**src/rtl/mdc_fft_ctrl.sv**
```systemverilog
// Control sequencer for a radix-2 multi-path delay commutator FFT: tracks the beat
// counter, per-stage validity, commutator selects, twiddle addresses and frame completion.
module mdc_fft_ctrl #(
  parameter int LOG2N = 5
) (
  input  logic                               clk,
  input  logic                               rst_n,
  input  logic                               start_i,
  input  logic                               cont_i,
  input  logic                               in_valid_i,
  output logic                               in_ready_o,
  output logic                               busy_o,
  output logic [LOG2N-2:0]                   com_sel_o,
  output logic [(LOG2N-1)*(LOG2N-1)-1:0]     tw_addr_o,
  output logic [LOG2N-2:0]                   stage_act_o,
  output logic                               out_valid_o,
  output logic                               frame_done_o
);

  localparam int S    = LOG2N - 1;
  localparam int HALF = 1 << S;
  localparam int GW   = LOG2N;

  localparam logic [GW-1:0] G_ONE    = GW'(1);
  localparam logic [GW-1:0] G_HALF   = GW'(HALF);
  localparam logic [GW-1:0] F_LAST   = GW'(HALF - 1);
  localparam logic [GW-1:0] G_END    = GW'(2 * HALF - 2);
  localparam logic [S-1:0]  P_LAST   = S'(HALF - 1);
  localparam logic [S-1:0]  P_ONE    = S'(1);

  typedef enum logic [1:0] {
    IDLE  = 2'd0,
    FILL  = 2'd1,
    RUN   = 2'd2,
    DRAIN = 2'd3
  } state_t;

  state_t           state_q, state_d;
  logic [GW-1:0]    g_q, g_d, g_inc;
  logic [S-1:0]     act_q, act_d;
  logic [S-1:0]     set_s, clr_s;
  logic [S-1:0]     com_q, com_nxt;
  logic [S*S-1:0]   tw_q, tw_nxt;
  logic             in_ready_q, busy_q, fd_q, fd_d;
  logic             adv;
  logic [S-1:0]     k_last_now;

  assign g_inc      = g_q + G_ONE;
  // Last stage has D=1, so its local index is simply p+1.
  assign k_last_now = g_q[S-1:0] + P_ONE;

  // Per-stage decode: k_s = (p - F_s) mod N/2 reduces to p + D_s since F_s = N/2 - D_s.
  for (genvar s = 1; s <= S; s++) begin : g_stage
    localparam int            D     = 1 << (S - s);
    localparam logic [GW-1:0] F_S   = GW'(HALF - D);
    localparam logic [GW-1:0] F_END = GW'(HALF - D + HALF - 1);
    localparam logic [S-1:0]  D_S   = S'(D);
    localparam logic [S-1:0]  MASK  = S'(2 * D - 1);
    logic [S-1:0] k_nxt;
    logic [S-1:0] k_mod;

    assign k_nxt = g_d[S-1:0] + D_S;
    assign k_mod = k_nxt & MASK;
    assign set_s[s-1] = (g_d == F_S);
    assign clr_s[s-1] = (g_q == F_END);
    assign com_nxt[s-1] = act_d[s-1] & k_nxt[S-s];
    assign tw_nxt[(s-1)*S +: S] = act_d[s-1] ? S'(k_mod << (s - 1)) : {S{1'b0}};
  end

  // Beat advance and state/counter next-state.
  always_comb begin
    adv     = 1'b0;
    state_d = state_q;
    g_d     = g_q;
    case (state_q)
      IDLE: begin
        if (start_i) begin
          state_d = FILL;
          g_d     = '0;
        end else begin
          state_d = IDLE;
        end
      end
      FILL: begin
        adv = in_valid_i;
        if (in_valid_i) begin
          g_d = g_inc;
          if (g_inc == F_LAST) begin
            state_d = RUN;
          end else begin
            state_d = FILL;
          end
        end else begin
          state_d = FILL;
        end
      end
      RUN: begin
        adv = in_valid_i;
        if (in_valid_i && (g_q[S-1:0] == P_LAST)) begin
          if (cont_i) begin
            g_d = '0;
          end else begin
            state_d = DRAIN;
            g_d     = G_HALF;
          end
        end else if (in_valid_i) begin
          g_d = g_inc;
        end else begin
          g_d = g_q;
        end
      end
      DRAIN: begin
        adv = 1'b1;
        if (g_q == G_END) begin
          state_d = IDLE;
          g_d     = '0;
        end else begin
          g_d = g_inc;
        end
      end
      default: begin
        state_d = IDLE;
        g_d     = '0;
      end
    endcase
  end

  // Stage validity tracking and frame completion detect.
  always_comb begin
    act_d = act_q;
    fd_d  = adv & act_q[S-1] & (k_last_now == P_LAST);
    if (adv && ((state_q == FILL) || (state_q == RUN))) begin
      act_d = act_q | set_s;
    end else if (adv && (state_q == DRAIN)) begin
      act_d = act_q & ~clr_s;
    end else begin
      act_d = act_q;
    end
  end

  // State and registered outputs, decoded from next-state so every output is a flop.
  always_ff @(posedge clk or negedge rst_n) begin
    if (!rst_n) begin
      state_q    <= IDLE;
      g_q        <= '0;
      act_q      <= '0;
      com_q      <= '0;
      tw_q       <= '0;
      in_ready_q <= 1'b0;
      busy_q     <= 1'b0;
      fd_q       <= 1'b0;
    end else begin
      state_q    <= state_d;
      g_q        <= g_d;
      act_q      <= act_d;
      com_q      <= com_nxt;
      tw_q       <= tw_nxt;
      in_ready_q <= (state_d == FILL) || (state_d == RUN);
      busy_q     <= (state_d != IDLE);
      fd_q       <= fd_d;
    end
  end

  assign in_ready_o   = in_ready_q;
  assign busy_o       = busy_q;
  assign com_sel_o    = com_q;
  assign tw_addr_o    = tw_q;
  assign stage_act_o  = act_q;
  assign out_valid_o  = act_q[S-1];
  assign frame_done_o = fd_q;

endmodule

```
**config.mk**
```make
export PLATFORM = ihp-sg13g2
export DESIGN_NAME = mdc_fft_ctrl
export DESIGN_NICKNAME = d
export VERILOG_FILES = /design/src/rtl/mdc_fft_ctrl.sv
export SDC_FILE = /design/constraint.sdc
export NUM_CORES = 1
export LEC_CHECK = 0
export BUFFER_PORTS_ARGS = -buffer_cell sg13g2_buf_2
export CORE_ASPECT_RATIO = 1.2
export CORE_MARGIN = 30
export CORE_UTILIZATION = 48
export DETAILED_ROUTE_END_ITERATION = 8
export HOLD_SLACK_MARGIN = 0.15
export PLACE_DENSITY = 0.82
export SLEW_MARGIN = 10
export SYNTH_ARGS = -nofsm -noshare
export SYNTH_HDL_FRONTEND = slang
export SYNTH_SLANG_ARGS = --single-unit
```
**constraint.sdc**
```tcl
create_clock -name clk -period 1.2 [get_ports clk]
set_input_delay 0.24 -clock clk [delete_from_list [all_inputs] [get_ports clk]]
set_output_delay 0.24 -clock clk [all_outputs]
set_load 0.03 [all_outputs]
```
### Word-level counts from Yosys, hierarchy flattened

Index checks and enable logic that the tools add are counted.
W data, S select, Z words.

| word-level totals | value |
|---|---|
| word-level logic and storage cells | 67 |
| output and inout port bits | 28 |
| bits of input ports | 5 |
| flip-flop bits (word level) | 34 |

| operators by class | value |
|---|---|
| muxes and demuxes | 20 |
| add/subtract/negate cells | 6 |
| eq/ne operators | 16 |
| bitwise gates (word level) | 9 |
| reductions and logical operators | 8 |

Operators by type and width:

| kind | count |
|---|---|
| $eq A5 B4 Y1 const B | 5 |
| $mux W5 | 5 |
| $mux W4 | 6 |
| $eq A5 B5 Y1 const B | 4 |
| $pmux W5 S4 | 1 |
| $mux W2 | 5 |
| $eq A4 B4 Y1 const B | 2 |
| $pmux W2 S4 | 1 |
| $and A1 B1 Y1 | 6 |
| $eq A2 B2 Y1 const B | 3 |
| $add A5 B1 Y5 const B | 1 |
| $add A4 B1 Y4 const B | 1 |
| $add A4 B4 Y4 const B | 1 |
| $and A4 B4 Y4 | 1 |
| $eq A2 B1 Y1 const B | 2 |
| $not A4 Y4 | 1 |
| $or A4 B4 Y4 | 1 |
| $add A3 B3 Y3 const B | 1 |
| $logic_and A1 B1 Y1 | 3 |
| $add A2 B2 Y2 const B | 1 |
| $logic_not A2 Y1 | 1 |
| $logic_or A1 B1 Y1 | 2 |
| $pmux W1 S2 | 1 |
| $reduce_bool A2 Y1 | 1 |
| 3 further kinds | 3 |

### Longest topological paths before layout

Gate-level depths: netlist (run 1).

| depth | value |
|---|---|
| depth in word-level cells | 8 |
| depth in mapped cells | 8 |
| depth with buffers taken out | 7 |

### Least setup slack after synthesis (run 1)

No wires, ideal clock.

| timing | value |
|---|---|
| kind | register -> register |
| from | register state_q[0] |
| to | register act_q[2], in the netlist stage_act_o[2] |
| library setup time | 131 ps |
| data required time | 1069 ps |
| clock period less this slack | 1132 ps |
| path buffers | 1 |
| cell stages (with the launch flop) | 9 |
| path slack | 68 ps |
| arrival | 1001 ps |
| path through | dfrbpq_1 > buf_8 > inv_1 > mux2_2 > and2_1 > a21o_1 > inv_1 > nand4_1 > o21ai_1 |

| between the ends | value |
|---|---|
| elaborated cells on any way between the ends | 14 |
| classes of those cells | eq/ne (4); mux (4); bitwise (1); reduce/logical (5) |

RTL lines:

| item | RTL line | RTL |
|---|---|---|
| start: declaration | 38 | `state_t state_q, state_d;` |
| start signal: assignment | 153 | `state_q <= state_d;` |
| $eq A2 B2 Y1, or another cell as far along | 75 | `case (state_q)` |
| $pmux W5 S4 (*) | 75 |  |
| named net g_d[1] | 39 | `logic [GW-1:0] g_q, g_d, g_inc;` |
| $eq A5 B4 Y1 (*) | 64 | `assign set_s[s-1] = (g_d == F_S);` |
| $or A4 B4 Y4 (*) | 133 | `act_d = act_q \| set_s;` |
| $mux W4 (*) | 132 | `if (adv && ((state_q == FILL) \|\| (state_q == RUN))) begin` |
| named net act_d[2] | 40 | `logic [S-1:0] act_q, act_d;` |
| end signal: assignment | 155 | `act_q <= act_d;` |
| end: declaration | 40 |  |

The timed path passes the listed nets; every way through them passes the cells marked *.

### Worst setup path in the final report (run 1)

| timing | value |
|---|---|
| from | register g_q[2] |
| to | register act_q[1], in the netlist stage_act_o[1] |

| between the ends | value |
|---|---|
| cells in the longest elaborated chain, start to end | 7 |
| elaborated cells on any way between the ends | 16 |
| classes of those cells | add/sub (1); eq/ne (4); mux (7); bitwise (3); reduce/logical (1) |

Ends and longest elaborated chain:

| item | RTL line | RTL |
|---|---|---|
| start: declaration | 39 |  |
| start signal: assignment | 154 | `g_q <= g_d;` |
| $add A5 B1 Y5 / $eq A4 B4 Y1 (equally long branches) | 48, 99 |  |
| $mux W5 / $logic_and A1 B1 Y1 (equally long branches) | 86, 106, 99 |  |
| $mux W5 | 99 | `if (in_valid_i && (g_q[S-1:0] == P_LAST)) begin` |
| $pmux W5 S4 | 75 |  |
| $eq A5 B4 Y1 | 64 |  |
| $or A4 B4 Y4 | 133 |  |
| $mux W4 (*) | 132 |  |
| named net act_d[1] | 40 |  |

Marks and branches as above.

==> results of run 1 <==
critical path, cell delays in order, from the launching register on:
cell and delay (ps):
dfrbpq_2 210, nand4_1 200, buf_1 120, or2_1 120, o21ai_1 130, a221oi_1 150, nand2b_1 130, o21ai_1 70
through the flow:
step / worst slack, ps / hold WS, ps / power, mW
after floorplan: 68.2 / 337 / 2.86
after global placement: 10.1 / 306 / 3.34
after detailed placement: -37.9 / 306 / 3.41
after CTS: 0.580 / 281 / 3.78
after global routing: -125 / 281 / 4.05
final: -57.2 / 284 / 3.85
layout by cell type (no fill, tap or decap), drive strengths merged, types with 2 or more instances in the layout:
cell    netlist  routed
dfrbpq       24      24
nand2        10      10
and3          2       2
inv          10      10
o21ai        15      15
and2          2       2
nor2b         3       3
nand2b        6       6
buf          16      79
a21oi         4       4
nor3          5       5
nor2         17      17
nand4         4       4
a221oi        2       2
a22oi         2       2
mux2          4       4
or2           3       3
nand3         4       4
tielo         1       6
final cells by class:
| type | count | area share |
|---|---|---|
| clock buffer | 5 | 0.0255 |
| inverter | 10 | 0.0197 |
| multi-input combinational | 88 | 0.313 |
| sequential | 24 | 0.417 |
| tie | 6 | 0.0153 |
| timing repair buffer | 74 | 0.210 |
final timing paths:
path | end | depth (start not counted) | slack [ps]
max | stage_act_o[1] | 7 | -60
min | state_q[0] | 1 | 280
max reg2reg | stage_act_o[1] | 7 | -60
min reg2reg | frame_done_o | 1 | 320
max in group asynchronous | stage_act_o[1] | 2 | 620
min in group clk | busy_o | 3 | 290
logic make-up (layout without fill, tap and decap cells):
logic type,Yosys count,in the layout
mux,5,5
other cells,1,6
compound gates,24,24
simple gates,58,58
flops,24,24
xor+xnor,1,1
buf+inv,26,89
registers in the layout, indices dropped and copies added, names as in the netlist:
signal        cells
com_sel_o         2
state_q           2
stage_act_o       4
in_ready_o        1
tw_addr_o         8
busy_o            1
frame_done_o      1
g_q               5
repair_timing:
action	CTS	global route
endpoints found under the setup margin	8	15
hold buffers	0	0
resized for setup	8	9
pin swaps	6	11
setup buffers	6	8
power groups by stage:
stage / clock (mW) / combinational, mW / sequential (mW)
floorplan: 0 / 0.945 / 1.92
global placement: 0 / 1.63 / 1.71
detailed placement: 0 / 1.68 / 1.73
CTS: 0.322 / 1.73 / 1.72
global route: 0.345 / 1.95 / 1.76
finish: 0.315 / 1.81 / 1.73
per-layer routing:
layer   track usage  routed length (um)  part of all wire
Metal2        0.111                2930              0.58
Metal3       0.0545                1960              0.39
Metal4            0                 186             0.037
Metal5            0                   0                 0
==> impl_metrics.ini, run 1 <==
[sta]
rsz0062_at_grt = true
finalClockSkew_ps = 5.88
drv_slew = 0
layout_min_cycle_time_ps = 1260
clock.fmax_ghz = 0.795
setup_viol = 5
timing.slew.headroom = 0.908
tns_ps = -219
worstMarginPinSlew_ps = 232
drv_fanout = 0
finalHoldViolCount = 0
layout_setup_ws_ps = -57.2
period_share = 1.05

[power]
clkPwrFrac = 0.082
power_density_nw_per_um2 = 1350
switchingPower_mw = 1.37
seqPwrFrac = 0.450
internal-power_mw = 2.49
comb_power_share = 0.469
peakVddDrop_mv = 8.09
power_leakage_nw = 115
switching_share = 0.354

[cts]
cts_root_buffer = buf_4
cts_tree = done
clk_latency_ps = 190
clk_pin_slew_ps = 50
cts_inserted_buffers = 5
clockBufferDepth = 2
clock_sinks = 24
htree_levels = 2

[global_routing]
grt_pass1_vias = 1094
grt_pass1_wl_mm = 7.23
grt_max_degree = 9
antenna_found_initial = 0
grt-ovfl-total = 0
grt_usage = 0.0395

[detailed_routing]
drc_errors = 0
ant_nets = 0
drtIter0Drc = 96
wl_per_cell_um = 24.5
route.final.wire_length_mm = 5.08
vias_per_cell = 5.90
vias = 1221
dr.pass1.iters = 4

[placed_design]
hpwlAfterDp_mm = 4.01
io_buffer_count = 26
placedCellCount = 189
placed_area_um2 = 2630
place.gp.congestion = 0.524

[synth]
synth_xor_area_frac = 0.00638
synth_seq_area_share = 0.517
synthTopCellsByArea = dfrbpq_1 (52%), o21ai_1 (6.0%), nor2_1 (5.4%)
ys_warn_count = 1
yosys.area_share.simple = 0.219
ys_ff_latch = 24
syn_inst = 139
synth_top_cell_by_area = dfrbpq_1
synth_comb_area_leader = simple AND/OR/NAND/NOR gates
synth_area_per_cell_um2 = 16.4
synth_flop_cell = dfrbpq_1
synth_top_area_frac = 0.517
synth_mux_area_frac = 0.0502
synth-compound-area-share = 0.104
netlist_area_um2 = 2280
yosysMostFrequentCell = dfrbpq_1
yosys.cell_types.count = 28
netlist_top_cells_count = dfrbpq_1 (24), nor2_1 (17), o21ai_1 (15)

[cells_and_area]
antenna_cells = 0
n_fill_cell = 246
drive_above_1_share = 0.256
fin_area_um2 = 2850
multi_input_area_um2 = 891
utilization = 0.636
ff_latch_area_um2 = 1190
area_growth_syn_to_layout_pct = 25.2
final_cells = 207
nets = 214

[run]
drv_cap = 0

[worst_setup_path]
arrival_ps = 1320
criticalPathCategory = flop to flop
cp_max_fo = 4
crit_path_start = g_q[2]
cp-end-kind = flop
crit_required_ps = 1270
r2r-start = g_q[2]
crit_path_start_kind = flop

[worst_hold_path]
hold_path_class = input port to asynchronous set/reset pin

[floorplan]
initial_core_util = 0.508
die_y_um = 135
die_x_um = 123
taps = 0
die_area_um2 = 16600
core_um2 = 4480
io_pins = 33
num_rows = 19

[status]
status = finished with violations
violations = setup timing
No activity file was read; power rests on OpenSTA's default activity.
==> run 2: changes to the inputs <==
--- a/config.mk
+++ b/config.mk
@@ -5,11 +5,10 @@
 export SDC_FILE = /design/constraint.sdc
 export NUM_CORES = 1
 export LEC_CHECK = 0
-export BUFFER_PORTS_ARGS = -buffer_cell sg13g2_buf_2
-export CORE_ASPECT_RATIO = 1.2
 export CORE_MARGIN = 30
-export CORE_UTILIZATION = 48
+export CORE_UTILIZATION = 55
 export DETAILED_ROUTE_END_ITERATION = 8
+export DONT_BUFFER_PORTS = 1
 export HOLD_SLACK_MARGIN = 0.15
 export PLACE_DENSITY = 0.82
 export SLEW_MARGIN = 10
==> run 2 against run 1 <==
- the run still ends with setup timing unresolved
- sequential power is 18% higher
- wire length is 11% lower
- core utilization grew 2.8 points
- via count down 10%
- die area down 7.1%
- critical path type unchanged
- setup slack gained 18 ps
- global-route usage decreased by 0.11 points
- combinational power fell by 29%
==> impl_metrics.ini, run 2 (same netlist as run 1, synthesis figures left out) <==
[status]
status = finished with violations
violations = setup timing

[cts]
clk_latency_ps = 190
clock_sinks = 24
cts_tree = done
cts_inserted_buffers = 5
htree_levels = 2
clockBufferDepth = 2
cts_root_buffer = buf_2
clk_pin_slew_ps = 70

[sta]
finalHoldViolCount = 0
period_share = 1.03
layout_setup_ws_ps = -38.7
drv_fanout = 0
finalClockSkew_ps = 7.30
layout_min_cycle_time_ps = 1240
rsz0062_at_grt = true
timing.slew.headroom = 0.883
drv_slew = 0
worstMarginPinSlew_ps = 294
clock.fmax_ghz = 0.807
setup_viol = 5

[floorplan]
core_um2 = 3860
die_x_um = 124
taps = 0
die_area_um2 = 15500
die_y_um = 124
num_rows = 16
initial_core_util = 0.589
io_pins = 33

[worst_setup_path]
cp_common_cell = o21ai_1
crit_chain = buf_2 -> nand3_1 -> nor3_1 -> buf_1 -> o21ai_1 -> mux2_2 -> nand2b_1 -> o21ai_1
cp_max_fo = 6
crit_path_start_kind = flop
r2r_end = stage_act_o[0]
reg2reg_slack_ps = -40
crit_required_ps = 1280
cp-end-kind = flop
arrival_ps = 1310
rr_worst_depth = 8
r2r-start = state_q[1]
crit_slowest_cell = dfrbpq_2
criticalPathCategory = flop to flop
cp_slowest_stage_delay_ps = 240

[detailed_routing]
dr.pass1.iters = 4
drc_errors = 0
vias = 1098
ant_nets = 0
drtIter0Drc = 90
route.final.wire_length_mm = 4.53
vias_per_cell = 6.38
wl_per_cell_um = 26.3

[cells_and_area]
final_cells = 172
nets = 179
utilization = 0.664
mostFrequentLayoutCells = buf_1 (31), dfrbpq_1 (18), nor2_1 (16)
fin_area_um2 = 2560
n_fill_cell = 177
ff_latch_area_um2 = 1190
antenna_cells = 0
final_common_cell = buf_1
largest_reg_flops = 8
drive_above_1_share = 0.140
multi_input_area_um2 = 880
area_growth_syn_to_layout_pct = 12.6

[power]
comb_power_share = 0.361
switchingPower_mw = 1.28
power_density_nw_per_um2 = 1400
internal-power_mw = 2.29
clkPwrFrac = 0.065
peakVddDrop_mv = 7.51
switching_share = 0.358
seqPwrFrac = 0.574
power_leakage_nw = 97.0

[placed_design]
hpwlAfterDp_mm = 3.31
placed_area_um2 = 2330
pre_cts_ws_ps = -34.2
placedCellCount = 152
io_buffer_count = 0
place.gp.congestion = 0.497

[worst_hold_path]
whs_path_depth = 2
hold_path_class = input port to flop
hp-start = start_i
hold_end = in_ready_o

[global_routing]
grt_pass1_wl_mm = 6.57
grt_pass1_vias = 999
grt_max_degree = 19
grt-ovfl-total = 0
antenna_found_initial = 0
grt_usage = 0.0383

[run]
drv_cap = 0
==> run 2: metal layers <==
layer   GRT usage  wire [um]  part of all wire
Metal2      0.102       2400              0.53
Metal3     0.0568       1850              0.41
Metal4          0        263             0.058
Metal5          0          8            0.0018
==> run 2: repair_timing <==
item | CTS | global route
hold buffers | 3 | 0
setup buffers | 2 | 7
setup endpoints to repair | 6 | 13
resized for setup | 3 | 12
hold endpoints to repair | 19 | 0
pin swaps | 5 | 2
==> run 2: worst max path at each step <==
| stage | cells after the start | start | slack (ps) | endpoint |
|---|---|---|---|---|
| 6_report | 8 | state_q[1] | -40 | stage_act_o[0] |
| 5_1_grt | 8 | state_q[1] | -150 | stage_act_o[0] |
| 4_1_cts | 7 | state_q[1] | 1 | stage_act_o[2] |
| 3_5_place_dp | 7 | state_q[1] | -30 | stage_act_o[2] |
| 3_3_place_gp | 7 | state_q[1] | 30 | stage_act_o[2] |
| 2_1_floorplan | 8 | state_q[0] | 70 | stage_act_o[2] |
==> run 2: cell type report <==
cell class | count | share of cell area
Tie cell | 6 | 0.0170
Clock buffer | 5 | 0.0177
Sequential cell | 24 | 0.463
Multi-Input combinational cell | 88 | 0.343
Inverter | 10 | 0.0227
Timing Repair Buffer | 39 | 0.136
==> run 2: power by group through the flow <==
stage               Combinational, mW  Clock (mW)  Sequential [mW]
detailed placement               1.06           0             2.08
global route                     1.41       0.273             2.10
global placement                 1.02           0             2.07
finish                           1.29       0.234             2.05
CTS                              1.11       0.246             2.06
floorplan                       0.945           0             1.92
==> run 2: worst max-delay path, delay by kind of cell, from the launching register on <==
kind	cells	cell delay, ps
flip-flops	1	240
AO/OA/AOI/OAI	2	120
multiplexers	1	150
buffers and inverters	2	230
AND/OR/NAND/NOR	3	380
==> run 2: metrics by stage <==
stage                     TNS [ps]  total power, mW  hold WS (ps)
after floorplan                  0             2.86           337
after global placement           0             3.09           333
after detailed placement     -59.5             3.14           343
after CTS                        0             3.42           162
after global routing          -874             3.79           155
final                         -102             3.58           175
==> run 3: changes to the inputs <==
--- a/config.mk
+++ b/config.mk
@@ -15,3 +15,4 @@
 export SYNTH_ARGS = -nofsm -noshare
 export SYNTH_HDL_FRONTEND = slang
 export SYNTH_SLANG_ARGS = --single-unit
+export TNS_END_PERCENT = 1
==> run 3 against run 2 <==
- the run still ends with setup timing unresolved
- cell count fell by 4.1%
- global-route usage unchanged
- register-to-register slack better by 20 ps
- setup slack improved by 16 ps
- sequential power is essentially flat
- total power down 4.0%
- first-iteration DRC count is 30% lower
- via count fell by 5.3%
- critical path depth decreased by 1
- core utilization decreased by 2.0 points
- highest routed layer is now Metal4
==> impl_metrics.ini, run 3 (same netlist as run 1, synthesis figures left out) <==
[status]
status = finished with violations
violations = setup timing

[floorplan]
die_x_um = 124
io_pins = 33
core_um2 = 3860
num_rows = 16
die_area_um2 = 15500
die_y_um = 124
taps = 0
initial_core_util = 0.589

[power]
switchingPower_mw = 1.23
comb_power_share = 0.336
switching_share = 0.357
power_leakage_nw = 99.8
peakVddDrop_mv = 6.99
clkPwrFrac = 0.068
power_density_nw_per_um2 = 1380
internal-power_mw = 2.21
seqPwrFrac = 0.597
design_power_total_mw = 3.43

[sta]
layout_setup_ws_ps = -22.8
clock.fmax_ghz = 0.818
period_share = 1.02
timing.slew.headroom = 0.883
finalClockSkew_ps = 9.17
rsz0062_at_grt = true
setup_viol = 4
worstMarginPinSlew_ps = 293
drv_fanout = 0
drv_slew = 0
finalHoldViolCount = 0
layout_min_cycle_time_ps = 1220

[global_routing]
grt_usage = 0.0383
grt_pass1_vias = 999
grt_pass1_wl_mm = 6.57
grt_max_degree = 19
grt-ovfl-total = 0
antenna_found_initial = 0

[cells_and_area]
multi_input_area_um2 = 873
ff_latch_area_um2 = 1180
n_fill_cell = 185
mostFrequentLayoutCells = buf_1 (25), dfrbpq_1 (19), nor2_1 (17)
fin_area_um2 = 2490
largest_reg_flops = 8
nets = 172
antenna_cells = 0
final_common_cell = buf_1
area_growth_syn_to_layout_pct = 9.25
drive_above_1_share = 0.121

[worst_setup_path]
criticalPathCategory = flop to flop
cp_slowest_stage_delay_ps = 230
cp_max_fo = 8
crit_chain = buf_8 -> nor2b_1 -> o21ai_1 -> nand2b_1 -> a221oi_1 -> nand4_1 -> o21ai_1
cp_common_cell = o21ai_1
crit_slowest_cell = dfrbpq_2
crit_path_start_kind = flop
arrival_ps = 1280
crit_required_ps = 1260
cp-end-kind = flop

[detailed_routing]
ant_nets = 0
route.final.wire_length_mm = 4.27
vias = 1040
wl_metal2_mm = 2.27
wl_metal3_mm = 1.80
vias_per_cell = 6.30
dr_wl_metal4_um = 195
drtIter0Drc = 63
wl_per_cell_um = 25.9
drc_errors = 0
dr.pass1.iters = 4

[cts]
cts_inserted_buffers = 5
clk_pin_slew_ps = 70
cts_root_buffer = buf_2
clock_sinks = 24
htree_levels = 2
clk_latency_ps = 190
clockBufferDepth = 2
cts_tree = done

[worst_hold_path]
hold_path_class = input port to flop

[placed_design]
hpwlAfterDp_mm = 3.31
io_buffer_count = 0
placed_area_um2 = 2330
place.gp.congestion = 0.497

[run]
drv_cap = 0
[run 3: changes by cell type in the layout (fill, tap and decap cells not counted)]
cell / before / now
buf_1: 31 / 25
buf_8: 2 / 1
dfrbpq_1: 18 / 19
dfrbpq_2: 6 / 5
nand2_1: 8 / 9
nand2_2: 2 / 1
nor2_1: 16 / 17
nor2_2: 1 / 0
[run 3: critical path, delay by kind of cell, from the launching register on]
family	cells	cell delay, ps
AOI/OAI and AO/OA	3	430
buffers and inverters	1	100
DFF	1	230
and+or+nand+nor	3	330
[run 3: final timing paths]
| check | end | slack [ps] | from | cells past startpoint |
|---|---|---|---|---|
| max | stage_act_o[2] | -20 | state_q[1] | 7 |
| min | in_ready_o | 170 | start_i | 2 |
| max reg2reg | stage_act_o[2] | -20 | state_q[1] | 7 |
| min reg2reg | stage_act_o[3] | 360 | g_q[3] | 2 |
| max in group asynchronous | tw_addr_o[3] | 150 | rst_n | 3 |
| min in group asynchronous | g_q[1] | 680 | rst_n | 1 |
[run 3: through the flow]
stage | hold WS (ps) | worst slack (ps) | instances | utilization | setup TNS, ps
2_1_floorplan | 337 | 68.2 | 144 | - | 0
3_3_place_gp | 333 | 29.5 | 152 | 0.603 | 0
3_5_place_dp | 343 | -34.2 | 152 | 0.603 | -59.5
4_1_cts | 162 | 1.31 | 162 | 0.633 | 0
5_1_grt | 155 | -119 | 165 | 0.644 | -572
6_report | 174 | -22.8 | 165 | 0.644 | -60.0
[run 3: cell type report]
cell class	instances	area share
sequential	24	0.477
multi-input combinational	88	0.351
timing repair buffer	32	0.113
inverter	10	0.0234
clock buffer	5	0.0182
tie	6	0.0175
[run 3: what timing repair did]
item	4_1_cts	5_1_grt
hold buffers	3	0
endpoints found under the setup margin	6	13
gates resized for setup	3	7
setup buffers	2	0
pin swaps	5	3
hold endpoints to repair	19	0
[run 3: power groups by stage]
stage	logic, mW	clock network (mW)	registers (mW)
6_report	1.15	0.233	2.05
5_1_grt	1.28	0.273	2.09
3_3_place_gp	1.02	0	2.07
4_1_cts	1.11	0.246	2.06
2_1_floorplan	0.945	0	1.92
3_5_place_dp	1.06	0	2.08
[run 3: per-layer routing]
layer,part of all wire,track usage
Metal3,0.42,0.0568
Metal2,0.53,0.102
Metal4,0.046,0
Metal5,0,0
